--- src/rtl/posit_pkg.sv ---
// posit_pkg: shared widths, special encodings and state encoding for the
// serial posit encoder/decoder pair (32-bit posits, es=3).
package posit_pkg;

    localparam int N     = 32;
    localparam int ES    = 3;
    localparam int K_W   = 6;
    localparam int IDX_W = 5;
    localparam int MS_W  = 5;

    localparam logic [N-1:0]   POSIT_ZERO = 32'h0000_0000;
    localparam logic [N-1:0]   POSIT_NAR  = 32'h8000_0000;
    localparam logic [K_W-1:0] RUN_MAX    = 6'd31;

    typedef enum logic [2:0] {
        ST_IDLE   = 3'd0,
        ST_SIGN   = 3'd1,
        ST_REGIME = 3'd2,
        ST_EXP    = 3'd3,
        ST_MANT   = 3'd4,
        ST_DONE   = 3'd5
    } posit_state_e;

endpackage

--- src/rtl/posit_decoder_if.sv ---
// posit_decoder_if: start/done/received handshake, packed operand and
// decoded posit fields. master = operand/consumer side, slave = decoder.
interface posit_decoder_if;
    import posit_pkg::*;

    logic                  start;
    logic                  received;
    logic [N-1:0]          posit_in;
    logic                  sign_out;
    logic signed [K_W-1:0] k_out;
    logic [ES-1:0]         exp_out;
    logic [N-1:0]          mantissa_out;
    logic [MS_W-1:0]       mant_size;
    logic                  is_zero;
    logic                  is_nar;
    logic                  done;
    logic                  busy;

    modport master (
        output start, received, posit_in,
        input  sign_out, k_out, exp_out, mantissa_out, mant_size,
               is_zero, is_nar, done, busy
    );

    modport slave (
        input  start, received, posit_in,
        output sign_out, k_out, exp_out, mantissa_out, mant_size,
               is_zero, is_nar, done, busy
    );

endinterface

--- src/rtl/posit_decoder.sv ---
// posit_decoder: serial MSB-first decoder for 32-bit posits with es=3.
// Exactly one posit bit is consumed per cycle, so every operand takes the same
// number of cycles; results are held with done until the consumer acknowledges.
// Build macro POSIT_DEC_TWOS_COMP_EN: negative non-NaR operands are converted
// from two's complement at capture (fields decode as standard signed posits);
// left undefined, the raw sign-magnitude layout is decoded.
//
// state  | meaning
// IDLE   | waiting for start, last result held
// SIGN   | bit 31 -> sign, bit 30 -> regime polarity, special-value flags
// REGIME | count run of regime bits until terminator or LSB
// EXP    | up to three exponent bits, MSB first
// MANT   | remaining bits left-aligned into the mantissa
// DONE   | result valid (done raised one cycle after entry), wait for received
module posit_decoder
    import posit_pkg::*;
(
    input  logic           clk,
    input  logic           rst,
    posit_decoder_if.slave bus
);

    posit_state_e          state_q, state_d;
    logic [N-1:0]          word_q, word_d;
    logic [IDX_W-1:0]      index_q, index_d;
    logic                  pol_q, pol_d;
    logic [K_W-1:0]        run_q, run_d;
    logic [1:0]            exp_cnt_q, exp_cnt_d;

    logic                  sign_q, sign_d;
    logic signed [K_W-1:0] k_q, k_d;
    logic [ES-1:0]         exp_q, exp_d;
    logic [N-1:0]          mant_q, mant_d;
    logic [MS_W-1:0]       mant_size_q, mant_size_d;
    logic                  is_zero_q, is_zero_d;
    logic                  is_nar_q, is_nar_d;
    logic                  done_q, done_d;

    logic                  cur_bit;
    logic [K_W-1:0]        run_inc;
    logic [K_W-1:0]        run_fin;
    logic [N-1:0]          captured;

    assign cur_bit = word_q[index_q];
    assign run_inc = (run_q == RUN_MAX) ? RUN_MAX : run_q + 6'd1;

`ifdef POSIT_DEC_TWOS_COMP_EN
    // Low 31 bits of -posit_in depend only on the low 31 bits of posit_in.
    logic [N-2:0] neg_low;
    assign neg_low = ~bus.posit_in[N-2:0] + {{(N-2){1'b0}}, 1'b1};

    // Negative operands (other than NaR) are stored as sign + magnitude of the negation.
    always_comb begin
        captured = bus.posit_in;
        if (bus.posit_in[N-1] && (bus.posit_in != POSIT_NAR)) begin
            captured = {1'b1, neg_low};
        end
    end
`else
    assign captured = bus.posit_in;
`endif

    // State and result registers; reset parks the bit index at the MSB.
    always_ff @(posedge clk) begin
        if (rst) begin
            state_q     <= ST_IDLE;
            word_q      <= '0;
            index_q     <= 5'd31;
            pol_q       <= 1'b0;
            run_q       <= '0;
            exp_cnt_q   <= '0;
            sign_q      <= 1'b0;
            k_q         <= '0;
            exp_q       <= '0;
            mant_q      <= '0;
            mant_size_q <= '0;
            is_zero_q   <= 1'b0;
            is_nar_q    <= 1'b0;
            done_q      <= 1'b0;
        end else begin
            state_q     <= state_d;
            word_q      <= word_d;
            index_q     <= index_d;
            pol_q       <= pol_d;
            run_q       <= run_d;
            exp_cnt_q   <= exp_cnt_d;
            sign_q      <= sign_d;
            k_q         <= k_d;
            exp_q       <= exp_d;
            mant_q      <= mant_d;
            mant_size_q <= mant_size_d;
            is_zero_q   <= is_zero_d;
            is_nar_q    <= is_nar_d;
            done_q      <= done_d;
        end
    end

    // Next-state and field extraction: one bit of word_q[index_q] per cycle.
    always_comb begin
        state_d     = state_q;
        word_d      = word_q;
        index_d     = index_q;
        pol_d       = pol_q;
        run_d       = run_q;
        exp_cnt_d   = exp_cnt_q;
        sign_d      = sign_q;
        k_d         = k_q;
        exp_d       = exp_q;
        mant_d      = mant_q;
        mant_size_d = mant_size_q;
        is_zero_d   = is_zero_q;
        is_nar_d    = is_nar_q;
        done_d      = done_q;
        run_fin     = run_q;

        case (state_q)
            ST_IDLE: begin
                if (bus.start) begin
                    word_d      = captured;
                    index_d     = 5'd31;
                    run_d       = '0;
                    exp_cnt_d   = '0;
                    sign_d      = 1'b0;
                    k_d         = '0;
                    exp_d       = '0;
                    mant_d      = '0;
                    mant_size_d = '0;
                    is_zero_d   = 1'b0;
                    is_nar_d    = 1'b0;
                    done_d      = 1'b0;
                    state_d     = ST_SIGN;
                end
            end
            ST_SIGN: begin
                sign_d    = cur_bit;
                pol_d     = word_q[N-2];
                run_d     = '0;
                is_zero_d = (word_q == POSIT_ZERO);
                is_nar_d  = (word_q == POSIT_NAR);
                index_d   = index_q - 5'd1;
                state_d   = ST_REGIME;
            end
            ST_REGIME: begin
                if (cur_bit == pol_q) begin
                    run_d   = run_inc;
                    run_fin = run_inc;
                end
                if ((cur_bit != pol_q) || (index_q == '0)) begin
                    k_d     = pol_q ? (run_fin - 6'd1) : (6'd0 - run_fin);
                    state_d = (index_q == '0) ? ST_DONE : ST_EXP;
                end
                if (index_q != '0) begin
                    index_d = index_q - 5'd1;
                end
            end
            ST_EXP: begin
                case (exp_cnt_q)
                    2'd0:    exp_d[2] = cur_bit;
                    2'd1:    exp_d[1] = cur_bit;
                    default: exp_d[0] = cur_bit;
                endcase
                exp_cnt_d = exp_cnt_q + 2'd1;
                if (index_q == '0) begin
                    state_d = ST_DONE;
                end else begin
                    index_d = index_q - 5'd1;
                    if (exp_cnt_q == 2'd2) begin
                        state_d = ST_MANT;
                    end
                end
            end
            ST_MANT: begin
                mant_d[5'd31 - mant_size_q] = cur_bit;
                mant_size_d = mant_size_q + 5'd1;
                if (index_q == '0) begin
                    state_d = ST_DONE;
                end else begin
                    index_d = index_q - 5'd1;
                end
            end
            ST_DONE: begin
                done_d = 1'b1;
                // Acknowledge only counts once the consumer can have seen done.
                if (done_q && bus.received) begin
                    done_d  = 1'b0;
                    state_d = ST_IDLE;
                end
            end
            default: begin
                state_d = ST_IDLE;
            end
        endcase
    end

    assign bus.sign_out     = sign_q;
    assign bus.k_out        = k_q;
    assign bus.exp_out      = exp_q;
    assign bus.mantissa_out = mant_q;
    assign bus.mant_size    = mant_size_q;
    assign bus.is_zero      = is_zero_q;
    assign bus.is_nar       = is_nar_q;
    assign bus.done         = done_q;
    assign bus.busy         = (state_q != ST_IDLE) && (state_q != ST_DONE);

endmodule

--- src/flat_wrapper.sv ---
// flat-port wrapper written by rule: the top's interface ports become plain ports
module posit_decoder_flat import posit_pkg::*;
  (clk, rst, bus_start, bus_received, bus_posit_in, bus_sign_out, bus_k_out, bus_exp_out, bus_mantissa_out, bus_mant_size, bus_is_zero, bus_is_nar, bus_done, bus_busy);
  posit_decoder_if bus_i ();
  input  logic clk;
  input  logic rst;
  input wire logic [$bits(bus_i.start)-1:0] bus_start;
  input wire logic [$bits(bus_i.received)-1:0] bus_received;
  input wire logic [$bits(bus_i.posit_in)-1:0] bus_posit_in;
  output wire logic [$bits(bus_i.sign_out)-1:0] bus_sign_out;
  output wire logic [$bits(bus_i.k_out)-1:0] bus_k_out;
  output wire logic [$bits(bus_i.exp_out)-1:0] bus_exp_out;
  output wire logic [$bits(bus_i.mantissa_out)-1:0] bus_mantissa_out;
  output wire logic [$bits(bus_i.mant_size)-1:0] bus_mant_size;
  output wire logic [$bits(bus_i.is_zero)-1:0] bus_is_zero;
  output wire logic [$bits(bus_i.is_nar)-1:0] bus_is_nar;
  output wire logic [$bits(bus_i.done)-1:0] bus_done;
  output wire logic [$bits(bus_i.busy)-1:0] bus_busy;
  assign bus_i.start = bus_start;
  assign bus_i.received = bus_received;
  assign bus_i.posit_in = bus_posit_in;
  assign bus_sign_out = bus_i.sign_out;
  assign bus_k_out = bus_i.k_out;
  assign bus_exp_out = bus_i.exp_out;
  assign bus_mantissa_out = bus_i.mantissa_out;
  assign bus_mant_size = bus_i.mant_size;
  assign bus_is_zero = bus_i.is_zero;
  assign bus_is_nar = bus_i.is_nar;
  assign bus_done = bus_i.done;
  assign bus_busy = bus_i.busy;
  posit_decoder u_core (.clk(clk), .rst(rst), .bus(bus_i));
endmodule
--- config.mk ---
export PLATFORM = ihp-sg13g2
export DESIGN_NAME = posit_decoder_flat
export DESIGN_NICKNAME = d
export VERILOG_FILES = /design/src/rtl/posit_pkg.sv /design/src/rtl/posit_decoder_if.sv /design/src/rtl/posit_decoder.sv /design/src/flat_wrapper.sv
export SDC_FILE = /design/constraint.sdc
export NUM_CORES = 1
export LEC_CHECK = 0
export BUFFER_PORTS_ARGS = -buffer_cell sg13g2_buf_1
export CAP_MARGIN = 20
export CORE_AREA = 20 20 149 204
export CTS_CLUSTER_SIZE = 5
export DETAILED_ROUTE_END_ITERATION = 16
export DIE_AREA = 0 0 169 224
export GPL_TIMING_DRIVEN = 0
export PLACE_DENSITY = 0.65
export SETUP_SLACK_MARGIN = 0.15
export SYNTH_ARGS = -nofsm -noshare
export SYNTH_HDL_FRONTEND = slang
export SYNTH_SLANG_ARGS = --single-unit
--- constraint.sdc ---
create_clock -name clk -period 3.1 [get_ports clk]
set_input_delay 0.775 -clock clk [delete_from_list [all_inputs] [get_ports clk]]
set_output_delay 0.775 -clock clk [all_outputs]
set_load 0.005 [all_outputs]
--- ihp-sg13g2_excerpts/config.mk ---
# From ihp-sg13g2/config.mk (excerpt)
# The design's config.mk overrides what is set with ?=.
export DONT_USE_CELLS += \
sg13g2_lgcp_1 \
sg13g2_sighold \
sg13g2_slgcp_1 \
sg13g2_dfrbp_2
export IO_PLACER_V ?= Metal2
export IO_PLACER_H ?= Metal3
export CORE_MARGIN ?= 17.5
export PLACE_DENSITY ?= 0.65
export MIN_ROUTING_LAYER    ?= Metal2
export MAX_ROUTING_LAYER    ?= Metal5
--- ihp-sg13g2_excerpts/tech.lef ---
# From ihp-sg13g2/lef/sg13g2_tech.lef (excerpt)
LAYER Metal1
  TYPE ROUTING ;
  DIRECTION HORIZONTAL ;
  PITCH 0.42 ;
  WIDTH 0.16 ;
END Metal1
LAYER Metal2
  TYPE ROUTING ;
  DIRECTION VERTICAL ;
  PITCH 0.48 ;
  WIDTH 0.20 ;
END Metal2
LAYER Metal3
  TYPE ROUTING ;
  DIRECTION HORIZONTAL ;
  PITCH 0.42 ;
  WIDTH 0.20 ;
END Metal3
LAYER Metal4
  TYPE ROUTING ;
  DIRECTION VERTICAL ;
  PITCH 0.48 ;
  WIDTH 0.20 ;
END Metal4
LAYER Metal5
  TYPE ROUTING ;
  DIRECTION HORIZONTAL ;
  PITCH 0.42 ;
  WIDTH 0.20 ;
END Metal5
# From ihp-sg13g2/lef/sg13g2_stdcell.lef (excerpt)
SITE CoreSite
  CLASS CORE ;
  SIZE 0.48 BY 3.78 ;
END CoreSite
--- ihp-sg13g2_excerpts/setRC.tcl ---
# From ihp-sg13g2/setRC.tcl (excerpt)
# kohm/um and pF/um, for estimates until the routed wires are extracted.
set_layer_rc -layer Metal2 -resistance 2.53519E-03 -capacitance 1.69121E-04
set_layer_rc -layer Metal3 -resistance 1.54329E-03 -capacitance 1.82832E-04
set_layer_rc -layer Metal4 -resistance 6.31424E-04 -capacitance 1.66454E-04
set_layer_rc -layer Metal5 -resistance 6.84051E-04 -capacitance 8.57431E-05
set_wire_rc -signal -resistance 2.07259E-03 -capacitance 1.73072E-04
set_wire_rc -clock -resistance 2.48603E-03 -capacitance 1.44812E-04
--- ihp-sg13g2_excerpts/cells.lib ---
/* An excerpt, not the whole library; the values are those that the flow read. It holds, for a
   selection of cell families, the type with the most total area after synthesis of the first run.
   Some cells of the worst setup path after synthesis of the first run are included. Some of that
   path's arcs have their delay table, with only the index points near the path's slews and loads.
   Other cells, attributes and tables are omitted. */
/* ihp-sg13g2/lib/sg13g2_stdcell_typ_1p20V_25C.lib */
library (sg13g2_stdcell_typ_1p20V_25C) {
  delay_model : table_lookup;
  capacitive_load_unit (1,pf);
  leakage_power_unit : "1pW";
  time_unit : "1ns";
  voltage_unit : "1V";
  nom_temperature : 25;
  nom_voltage : 1.2;
  operating_conditions (sg13g2_stdcell_typ_1p20V_25C) {
    process : 1;
    temperature : 25;
    voltage : 1.2;
  }
  lu_table_template (TIMING_DELAY_7x7ds1) {
    variable_1 : input_net_transition;
    variable_2 : total_output_net_capacitance;
  }
  cell (sg13g2_a21oi_1) {
    area : 9.072;
    cell_leakage_power : 114.477;
    pin (Y) {
      direction : "output";
      function : "!((A1*A2)+B1)";
    }
    pin (A1) {
      direction : "input";
      capacitance : 0.00301392;
    }
    pin (A2) {
      direction : "input";
      capacitance : 0.00304949;
    }
    pin (B1) {
      direction : "input";
      capacitance : 0.00287829;
    }
  }
  cell (sg13g2_buf_1) {
    area : 7.2576;
    pin (X) {
      direction : "output";
      function : "A";
      timing () {
        related_pin : "A";
        timing_sense : positive_unate;
        timing_type : combinational;
        cell_rise (TIMING_DELAY_7x7ds1) {
          index_1 ("0.0186, 0.0966");
          index_2 ("0.001, 0.0234");
          values ( \
            "0.0497009, 0.115315", \
            "0.0829743, 0.149228" \
          );
        }
        cell_fall (TIMING_DELAY_7x7ds1) {
          index_1 ("0.0186, 0.0966, 0.174");
          index_2 ("0.001, 0.0234");
          values ( \
            "0.0526983, 0.107891", \
            "0.0854813, 0.142136", \
            "0.105421, 0.163464" \
          );
        }
      }
    }
    pin (A) {
      direction : "input";
      capacitance : 0.00226339;
    }
  }
  cell (sg13g2_dfrbpq_1) {
    area : 48.9888;
    cell_leakage_power : 510.516;
    pin (Q) {
      direction : "output";
      function : "IQ";
    }
    pin (CLK) {
      direction : "input";
      capacitance : 0.00276968;
    }
    pin (D) {
      direction : "input";
      capacitance : 0.00141962;
    }
    pin (RESET_B) {
      direction : "input";
      capacitance : 0.00508666;
    }
    ff (IQ,IQN) {
      clear : "RESET_B'";
      clocked_on : "CLK";
      next_state : "D";
    }
  }
  cell (sg13g2_nand2_1) {
    area : 7.2576;
    cell_leakage_power : 81.2456;
    pin (Y) {
      direction : "output";
      function : "!(A*B)";
    }
    pin (A) {
      direction : "input";
      capacitance : 0.00288593;
    }
    pin (B) {
      direction : "input";
      capacitance : 0.00297812;
    }
  }
  cell (sg13g2_nand4_1) {
    area : 10.8864;
    pin (Y) {
      direction : "output";
      function : "!(A*B*C*D)";
      timing () {
        related_pin : "D";
        timing_sense : negative_unate;
        timing_type : combinational;
        cell_fall (TIMING_DELAY_7x7ds1) {
          index_1 ("0.0966, 0.174, 0.3294");
          index_2 ("0.001, 0.0234, 0.039");
          values ( \
            "0.108794, 0.289985, 0.412895", \
            "0.1265, 0.313436, 0.436884", \
            "0.15249, 0.354015, 0.480567" \
          );
        }
      }
    }
    pin (A) {
      direction : "input";
      capacitance : 0.00287103;
    }
    pin (B) {
      direction : "input";
      capacitance : 0.00301034;
    }
    pin (C) {
      direction : "input";
      capacitance : 0.00302907;
    }
    pin (D) {
      direction : "input";
      capacitance : 0.00299934;
    }
  }
  cell (sg13g2_nor2_1) {
    area : 7.2576;
    cell_leakage_power : 82.9235;
    pin (Y) {
      direction : "output";
      function : "!(A+B)";
    }
    pin (A) {
      direction : "input";
      capacitance : 0.00304068;
    }
    pin (B) {
      direction : "input";
      capacitance : 0.00291906;
    }
  }
  cell (sg13g2_nor2b_1) {
    area : 9.072;
    pin (Y) {
      direction : "output";
      function : "!(A+!B_N)";
      timing () {
        related_pin : "B_N";
        timing_sense : positive_unate;
        timing_type : combinational;
        cell_rise (TIMING_DELAY_7x7ds1) {
          index_1 ("0.0186, 0.0966");
          index_2 ("0.001, 0.0234");
          values ( \
            "0.0718906, 0.203199", \
            "0.105429, 0.236985" \
          );
        }
      }
    }
    pin (A) {
      direction : "input";
      capacitance : 0.00292348;
    }
    pin (B_N) {
      direction : "input";
      capacitance : 0.00226593;
    }
  }
  cell (sg13g2_nor3_1) {
    area : 9.072;
    pin (Y) {
      direction : "output";
      function : "!(A+B+C)";
      timing () {
        related_pin : "C";
        timing_sense : negative_unate;
        timing_type : combinational;
        cell_rise (TIMING_DELAY_7x7ds1) {
          index_1 ("0.0186, 0.0966, 0.174");
          index_2 ("0.001, 0.0234, 0.039");
          values ( \
            "0.05497, 0.255903, 0.392517", \
            "0.079928, 0.28532, 0.42247", \
            "0.0963977, 0.315647, 0.452484" \
          );
        }
      }
    }
    pin (A) {
      direction : "input";
      capacitance : 0.00301098;
    }
    pin (B) {
      direction : "input";
      capacitance : 0.00302226;
    }
    pin (C) {
      direction : "input";
      capacitance : 0.00289876;
    }
  }
  cell (sg13g2_o21ai_1) {
    area : 9.072;
    pin (Y) {
      direction : "output";
      function : "!((A1+A2)*B1)";
      timing () {
        related_pin : "A2";
        timing_sense : negative_unate;
        timing_type : combinational;
        cell_rise (TIMING_DELAY_7x7ds1) {
          index_1 ("0.0966, 0.174");
          index_2 ("0.001, 0.0234, 0.039");
          values ( \
            "0.0878974, 0.251992, 0.359716", \
            "0.108542, 0.286795, 0.394957" \
          );
        }
        cell_fall (TIMING_DELAY_7x7ds1) {
          index_1 ("0.0186, 0.0966");
          index_2 ("0.001, 0.0234");
          values ( \
            "0.0393224, 0.133673", \
            "0.0625656, 0.168741" \
          );
        }
      }
    }
    pin (A1) {
      direction : "input";
      capacitance : 0.00337155;
    }
    pin (A2) {
      direction : "input";
      capacitance : 0.0033406;
    }
    pin (B1) {
      direction : "input";
      capacitance : 0.00320963;
    }
  }
}
-- The excerpt's cells in the synthesized netlist of the first run
- cells by type (cell type ; count ; area of all instances (um^2)):
    dfrbpq_1 ; 99 ; 4849.9
    nand2_1 ; 97 ; 704.0
    a21oi_1 ; 77 ; 698.5
    nor2_1 ; 60 ; 435.5
    buf_1 ; 46 ; 333.8
    nor3_1 ; 33 ; 299.4
    o21ai_1 ; 32 ; 290.3
    nor2b_1 ; 20 ; 181.4
    nand4_1 ; 6 ; 65.3
    types not in the excerpt (26) ; 207 ; 2441.9
    total ; 677 ; 10300.1

-- Slew, load and delay along the worst setup path after synthesis of the first run
Ideal clock, no wire load.
- path kind: input-to-reg
- input arrival: 0.7750 ns
- arcs (cell type ; pins ; edge in and out ; input transition (ns) ; output load (pF) ; cell delay (ns)):
    buf_1 ; A->X ; rise->rise ; 0.0000 ; 0.0214 ; 0.1014
    o21ai_1 ; A2->Y ; rise->fall ; 0.0956 ; 0.0022 ; 0.0681
    buf_1 ; A->X ; fall->fall ; 0.0434 ; 0.0204 ; 0.1113
    nor3_1 ; C->Y ; fall->rise ; 0.0713 ; 0.0215 ; 0.2583
    nand4_1 ; D->Y ; rise->fall ; 0.3013 ; 0.0060 ; 0.1923
    o21ai_1 ; A2->Y ; fall->rise ; 0.1206 ; 0.0023 ; 0.1040
    nor2b_1 ; B_N->Y ; rise->rise ; 0.0752 ; 0.0014 ; 0.0986
- data arrival time: 1.7090 ns
- data required time: 2.9756 ns
- slack: 1.2666 ns

==> results of run 1 <==
-- where the power goes --
group	switching (mW)	internal (mW)
sequential	0.0217	1.78
clock	0.404	0.785
combinational	0.197	0.114
total	0.622	2.67
-- cells by family after synthesis --
| kind of cell | count (synthesis) |
|---|---|
| AND/OR/NAND/NOR | 339 |
| AO/OA/AOI/OAI | 125 |
| flip-flops | 99 |
| buffers and inverters | 84 |
| multiplexers | 23 |
| XOR/XNOR | 6 |
| other | 1 |
-- final cells by class --
type	instances	area, um2	area share, %
sequential	99	4850	38.1
timing repair buffer	125	907	7.12
tie	99	719	5.64
clock buffer	17	749	5.88
buffer	60	532	4.17
multi-input combinational	493	4780	37.5
clock inverter	13	70.8	0.555
inverter	24	132	1.04
-- stage by stage --
stage / cell area, um2 / util (%)
5_1_grt: 12700 / 55.7
4_1_cts: 12700 / 55.7
6_report: 12700 / 55.7
2_1_floorplan: 11000 / -
3_3_place_gp: 11600 / 50.8
3_5_place_dp: 11900 / 52.2
-- state kept, by name, indices dropped and copies added, names as in the netlist, 2 cells and up --
| signal | cells |
|---|---|
| u_core.bus.mantissa_out | 32 |
| u_core.word_q | 32 |
| u_core.bus.k_out | 6 |
| u_core.run_q | 6 |
| u_core.bus.mant_size | 5 |
| u_core.index_q | 5 |
| u_core.bus.exp_out | 3 |
| u_core.state_q | 3 |
| u_core.exp_cnt_q | 2 |
-- worst max-delay path, cell delays in order (launching register included) --
cell and delay [ns]:
dfrbpq_1 0.27, buf_8 0.12, buf_1 0.27, mux4_1 0.34, mux4_1 0.26, and2_1 0.11, buf_4 0.09, inv_2 0.05
nand2_2 0.14, nand2b_1 0.07, buf_2 0.09, buf_1 0.17, o21ai_1 0.10, nor2b_1 0.08
-- cell usage after synthesis --
cell type,count,share of area (%)
nor3_1,33,2.9
nand4_1,6,0.63
buf_4,5,0.70
a22oi_1,7,0.74
nand3b_1,13,1.6
nand3_1,38,3.3
or2_1,9,0.79
o21ai_1,32,2.8
or3_1,3,0.37
mux2_1,15,2.6
mux4_1,8,3.0
nand2_1,97,6.8
nand2b_1,27,2.4
nand2_2,1,0.11
xnor2_1,6,0.85
nor2b_1,20,1.8
buf_2,6,0.53
tiehi,1,0.070
nor4_1,15,1.6
inv_2,1,0.070
dfrbpq_1,99,47
and2_1,10,0.88
and3_1,2,0.25
a21oi_2,1,0.14
a21o_1,5,0.62
buf_1,46,3.2
nor2_1,60,4.2
and4_1,2,0.28
nor3_2,1,0.16
buf_8,3,0.69
a21oi_1,77,6.8
nor2_2,1,0.11
inv_1,23,1.2
a221oi_1,3,0.42
nor4_2,1,0.21
-- metal layers --
metal	track usage [%]	part of all wire [%]	routed length, um	up-vias
Metal1	-	-	-	2779
Metal2	22.4	53	12400	2428
Metal3	12.6	43	10000	188
Metal4	0.0948	4.9	1150	5
Metal5	0	0.064	15	-
-- layout by cell type, fill, tap and decap left out --
cell	instances
buf_1	171
dfrbpq_1	99
tiehi	99
nand2_1	97
a21oi_1	77
nor2_1	60
nand3_1	38
inv_1	36
nor3_1	33
o21ai_1	32
nand2b_1	27
nor2b_1	20
buf_16	16
mux2_1	15
nor4_1	15
nand3b_1	13
and2_1	10
or2_1	9
mux4_1	8
a22oi_1	7
buf_2	6
nand4_1	6
xnor2_1	6
a21o_1	5
buf_4	5
buf_8	4
or3_1	3
a221oi_1	3
and3_1	2
and4_1	2
nor4_2	1
nor2_2	1
inv_2	1
nor3_2	1
nand2_2	1
a21oi_2	1
-- path summary, 6_finish.rpt --
| path | endpoint | slack, ns | depth (start not counted) |
|---|---|---|---|
| worst max-delay path | u_core.bus.mantissa_out[3] | 0.82 | 13 |
| worst min-delay path | u_core.run_q[4] | 0.29 | 1 |
| worst max register to register | u_core.bus.mantissa_out[3] | 0.82 | 13 |
| worst min register to register | u_core.run_q[4] | 0.29 | 1 |
==> metrics.txt, run 1 <==
status=finished, violations left; failing checks=fanout limit; Crit path required time=3.28 ns; Hold/Removal Path Class=flip-flop to flip-flop; IO Port Bufs=84; vias in the first global route=5,317; clk sinks=99; setup TNS=0 ns; f_max=438 MHz; RSZ-0062 raised after global routing=no; WL per Instance=25.4 um; Reg-to-Reg Start=u_core.index_q[1]; first-pass GRT wire length=36.4 mm; die width=169 um; kind of critical path=flip-flop to flip-flop; Pre-antenna DRT Iters=4; diode count=0; PnR Total Power=3.30 mW; LEAKAGE=681 nW; DRT antenna net count=0; Seq/Total Area, Yosys=47.1%; Post-Route WL=23.6 mm; Final setup viols=0; nets@finish=955; # resized after CTS=0; DR iter-0 viols=306; clock root buffer=buf_8; post-synthesis compound-gate area fraction=11.5%; die height=224 um; count of state elements after synthesis=99; Placement Setup Slack=0.855 ns; number of cells after detailed placement=900; drc violations=0; Tcrit/Tclk final=73.6%; MaxCap Viol Count=0; Data arrival, critical path=2.46 ns; Vias=5,400; final hold slack=0.291 ns; Worst-Margin Slew=0.514 ns; clock-pin transition on the worst setup and hold timing paths=0.03 ns; CTS tree=done; Worst setup EP type=flip-flop; Row Count=47; XOR/XNOR Fraction of Synth Area=0.846%; max-slew violations=0; post-synthesis simple-gate area fraction=28.4%; max-fanout violation count=1; TAP cells=0; fin crit period=2.28 ns; gr usage total=8.52%; GRT overflow=0; Syn-to-layout area delta=23.7%; Ports=87; placer congestion estimate=0.513; clk_skew=0.00684 ns; synthesized area=0.0103 mm2; Post-DP HPWL=18.9 mm; initial antenna violation count=0; Pwr Density=259 mW/mm2; Clock Latency Late Sink=0.30 ns; cell count after synthesis=677; slew margin rel.=79.5%; Peak VDD IR=7820 uV; share of layout cells above drive strength 1=3.98%; largest family of logic cells by synthesized area=simple AND/OR/NAND/NOR gates; worst-path fanout max=8; hold buffers post-CTS=0; mux share of post-synthesis cell area=5.60%; largest net degree at the start of global routing=17; die area=0.0379 mm2; Via density=5.81; Max clock buf depth=2; Critical Path Source=u_core.index_q[1]; Mean Syn Cell Area=15.2 um2; CTS Buf Count=17; Fin. Hold Viols=0; CTS H-tree lvls=4; post-CTS setup buffers=0; core area=0.0229 mm2; Cell variety after synth=35; Finished Layout Cells=930; hold path startpoint=u_core.run_q[5]; Initial Utilization=45.1%; final setup margin=0.819 ns; Worst setup SP type=flip-flop; Filler Cell Count=1,334; Ys Warns=1
Power figures use the tool's default switching activity.
==> inputs of run 2 (changes only) <==
--- a/config.mk
+++ b/config.mk
@@ -5,14 +5,15 @@
 export SDC_FILE = /design/constraint.sdc
 export NUM_CORES = 1
 export LEC_CHECK = 0
+export ABC_AREA = 1
 export BUFFER_PORTS_ARGS = -buffer_cell sg13g2_buf_1
 export CAP_MARGIN = 20
-export CORE_AREA = 20 20 149 204
+export CORE_AREA = 20 20 145 198
 export CTS_CLUSTER_SIZE = 5
 export DETAILED_ROUTE_END_ITERATION = 16
-export DIE_AREA = 0 0 169 224
+export DIE_AREA = 0 0 165 218
 export GPL_TIMING_DRIVEN = 0
-export PLACE_DENSITY = 0.65
+export PLACE_DENSITY = 0.68
 export SETUP_SLACK_MARGIN = 0.15
 export SYNTH_ARGS = -nofsm -noshare
 export SYNTH_HDL_FRONTEND = slang
==> constraint.sdc (replaced) <==
create_clock -name clk -period 2 [get_ports clk]
set_input_delay 0.5 -clock clk [delete_from_list [all_inputs] [get_ports clk]]
set_output_delay 0.5 -clock clk [all_outputs]
set_load 0.005 [all_outputs]
==> run 2 against run 1 <==
Effect of this change: the flow finishes with violations (fanout limit, setup timing); via count decreased by 2.2%; clock skew increased by 0.0025 ns; wire length decreased by 4.6%; worst setup slack got worse by 0.87 ns; fmax increased by 11%; count of clock-buffer cells in the layout unchanged; register-to-register slack got worse by 0.87 ns; synthesized area decreased by 6.3%; sequential power increased by 76%; power increased by 100%; first-iteration DRC count decreased by 9.5%; die area decreased by 5.0%; critical endpoint is now u_core.bus.k_out[5].
==> metrics.txt, run 2 <==
GRT overflow=0 (unchanged); fin crit period=2.06 ns (was 2.28 ns); diode count=0 (unchanged); Hold/Removal Path Class=flip-flop to flip-flop (unchanged); initial antenna violation count=0 (unchanged); Seq/Total Area, Yosys=50.3% (was 47.1%); RSZ-0062 raised after global routing=yes (was no); Post-DP HPWL=18.1 mm (was 18.9 mm); Initial Utilization=44.5% (was 45.1%); clock share of power=27.1% (was 36.1%); DR iter-0 viols=277 (was 306); sw frac=27.1% (was 18.9%); Placement Setup Slack=-0.394 ns (was 0.855 ns); f_max=487 MHz (was 438 MHz); Cell variety after synth=27 (was 35); status=finished, violations left (unchanged); Tcrit/Tclk final=103% (was 73.6%); max-slew violations=0 (unchanged); commonest cells in the synthesized netlist=dfrbpq_1 (99), a21oi_1 (92), nor2_1 (90) (was dfrbpq_1 (99), nand2_1 (97), a21oi_1 (77)); Mean Syn Cell Area=14.1 um2 (was 15.2 um2); Ys Warns=1 (unchanged); Pint=4.91 mW (was 2.67 mW); Metal4 routed WL=955 um (was 1.15 mm); placer congestion estimate=0.531 (was 0.513); Via density=5.55 (was 5.81); gr usage total=8.67% (was 8.52%); CTS tree=done (unchanged); drc violations=0 (unchanged); Critical Path Source=u_core.index_q[2] (was u_core.index_q[1]); CTS Buf Count=17 (unchanged); Vias=5,282 (was 5,400); TAP cells=0 (unchanged); clk sinks=99 (unchanged); Peak VDD IR=19,600 uV (was 7820 uV); max-fanout violation count=1 (unchanged); worst-path fanout max=6 (was 8); final setup margin=-0.0550 ns (was 0.819 ns); Worst setup EP type=flip-flop (unchanged); clock-pin transition on the worst setup and hold timing paths=0.03 ns (about the same); failing checks=fanout limit, setup timing (was fanout limit); LEAKAGE=625 nW (was 681 nW); Top Metal Used=Metal4 (was Metal5); Comb pwr share=26.1% (was 9.4%); Final setup viols=4 (was 0); clk_skew=0.00929 ns (was 0.00684 ns); ys flop type=dfrbpq_1 (unchanged); share of layout cells above drive strength 1=7.99% (was 3.98%); Fin. Hold Viols=0 (unchanged); clock root buffer=buf_8 (unchanged); Pre-antenna DRT Iters=4 (unchanged); Max clock buf depth=2 (unchanged); Finished Layout Cells=951 (was 930); worst-path cell chain=buf_8, buf_16, buf_16, buf_16, nand2_2, nand3_1, nand2_1, nand2_1, nand2_1, nand3_1, nand3_1, nand2_2, buf_1, inv_2, nand2b_1, nand2_2, nand3_1, nor2b_2, nand3_1, xnor2_1, nand2_1, a21oi_1 (was buf_8, buf_1, mux4_1, mux4_1, and2_1, buf_4, inv_2, nand2_2, nand2b_1, buf_2, buf_1, o21ai_1, nor2b_1); Filler Cell Count=1,248 (was 1,334); Data arrival, critical path=2.22 ns (was 2.46 ns); top-count cell post-synth=dfrbpq_1 (unchanged); WL per Instance=23.7 um (was 25.4 um); number of cells after detailed placement=895 (was 900); top post-synthesis cells by area=dfrbpq_1 (50%), a21oi_1 (8.7%), nor2_1 (6.8%) (was dfrbpq_1 (47%), nand2_1 (6.8%), a21oi_1 (6.8%)); largest net degree at the start of global routing=17 (unchanged); die width=165 um (was 169 um); slew margin rel.=80.5% (was 79.5%); most frequent cells in the layout=buf_1 (151), dfrbpq_1 (99), tiehi (99), inv_1 (93), a21oi_1 (86) (was buf_1 (171), dfrbpq_1 (99), tiehi (99), nand2_1 (97), a21oi_1 (77)); synthesized area=0.00965 mm2 (was 0.0103 mm2); count of state elements after synthesis=99 (unchanged); CP max stage cell=dfrbpq_1 (was mux4_1); Syn-to-layout area delta=30.3% (was 23.7%); Synth area leader=dfrbpq_1 (unchanged); Worst setup SP type=flip-flop (unchanged); kind of critical path=flip-flop to flip-flop (unchanged); Post-Route WL=22.5 mm (was 23.6 mm); DRT antenna net count=0 (unchanged); Crit path required time=2.17 ns (was 3.28 ns); IO Port Bufs=85 (was 84); hold path startpoint=u_core.bus.k_out[5] (was u_core.run_q[5]); nets@finish=976 (was 955); Metal3 wire length=8.88 mm (was 10.0 mm); CTS H-tree lvls=4 (unchanged); Switch Pwr=1.82 mW (was 622 uW); Reg-to-Reg Start=u_core.index_q[2] (was u_core.index_q[1]); sequential share of power=46.8% (was 54.5%); hold buffers post-CTS=0 (unchanged); Row Count=46 (was 47); core area=0.0217 mm2 (was 0.0229 mm2); slowest stage delay, CP=0.18 ns (was 0.34 ns); most common cell after layout, fill and taps aside=buf_1 (unchanged); MaxCap Viol Count=0 (unchanged); die height=218 um (was 224 um); wl on Metal2=12.7 mm (was 12.4 mm); Pwr Density=536 mW/mm2 (was 259 mW/mm2); CP most frequent cell=nand3_1; die area=0.0360 mm2 (was 0.0379 mm2); vias in the first global route=5,205 (was 5,317); first-pass GRT wire length=34.7 mm (was 36.4 mm); Ports=87 (unchanged); Worst-Margin Slew=0.490 ns (was 0.514 ns); area share of the largest cell type after synthesis=50.3% (was 47.1%); Clock Latency Late Sink=0.30 ns (about the same); cell count after synthesis=683 (was 677)
==> run 2: worst max-delay path: cells and delay by family, from the launching register on <==
kind	cells	cell delay [ns]
and+or+nand+nor	14	1.14
buffers and inverters	6	0.42
DFF	1	0.18
xor gates and xnor gates	1	0.11
AOI/OAI and AO/OA	1	0.08
==> run 2: worst paths after layout <==
kind	endpoint	slack, ns	cells past startpoint
max	u_core.bus.k_out[5]	-0.06	22
min	u_core.bus.k_out[5]	0.30	2
max reg2reg	u_core.bus.k_out[5]	-0.06	22
min reg2reg	u_core.bus.k_out[5]	0.30	2
==> run 2: cell families after synthesis <==
logic type             after synthesis  synth area share [%]
AO/OA/AOI/OAI                      187                  18.2
XOR/XNOR                             7                  1.05
buffers and inverters              123                  8.41
flip-flops                          99                  50.3
other                                1                0.0752
AND/OR/NAND/NOR                    266                  22.0
==> run 2: metal layers <==
| layer | vias to the layer above | track usage (%) |
|---|---|---|
| Metal4 | 0 | 0.0737 |
| Metal2 | 2353 | 23.0 |
| Metal1 | 2773 | - |
| Metal5 | - | 0 |
| Metal3 | 156 | 12.6 |
==> run 2: area by class of cell <==
cell class              instances  area, um2  area share [%]
flip-flops and latches         99       4850            38.6
multi-input cells             460       4080            32.4
repair buffers                140       1210            9.66
clock buffers                  17        749            5.96
tie cells                      99        719            5.72
inverters                      89        515            4.10
plain buffers                  34        376            2.99
clock inverters                13       70.8           0.563
==> run 2: repair_timing <==
action,in CTS,in global routing
setup buffers,14,12
endpoints found under the setup margin,43,45
pin swaps,19,13
gates resized for setup,37,29
==> run 2: through the flow <==
stage / power, mW / TNS [ns] / hold WS (ns) / util [%] / area, um2
2_1_floorplan: 4.20 / 0 / 0.277 / - / 10400
3_3_place_gp: 4.61 / -0.0144 / 0.290 / 50.6 / 11000
3_5_place_dp: 4.70 / -4.80 / 0.300 / 51.6 / 11200
4_1_cts: 6.64 / -0.00604 / 0.309 / 56.9 / 12400
5_1_grt: 7.08 / -0.931 / 0.324 / 57.9 / 12600
6_report: 6.74 / -0.164 / 0.303 / 57.9 / 12600
==> run 2: power groups by stage <==
stage | Sequential (mW) | Combinational (mW) | Clock [mW]
after floorplan | 3.15 | 1.05 | 0
after global placement | 3.17 | 1.43 | 0
after detailed placement | 3.18 | 1.52 | 0
after CTS | 3.16 | 1.62 | 1.86
after global routing | 3.18 | 1.97 | 1.94
final | 3.16 | 1.76 | 1.82
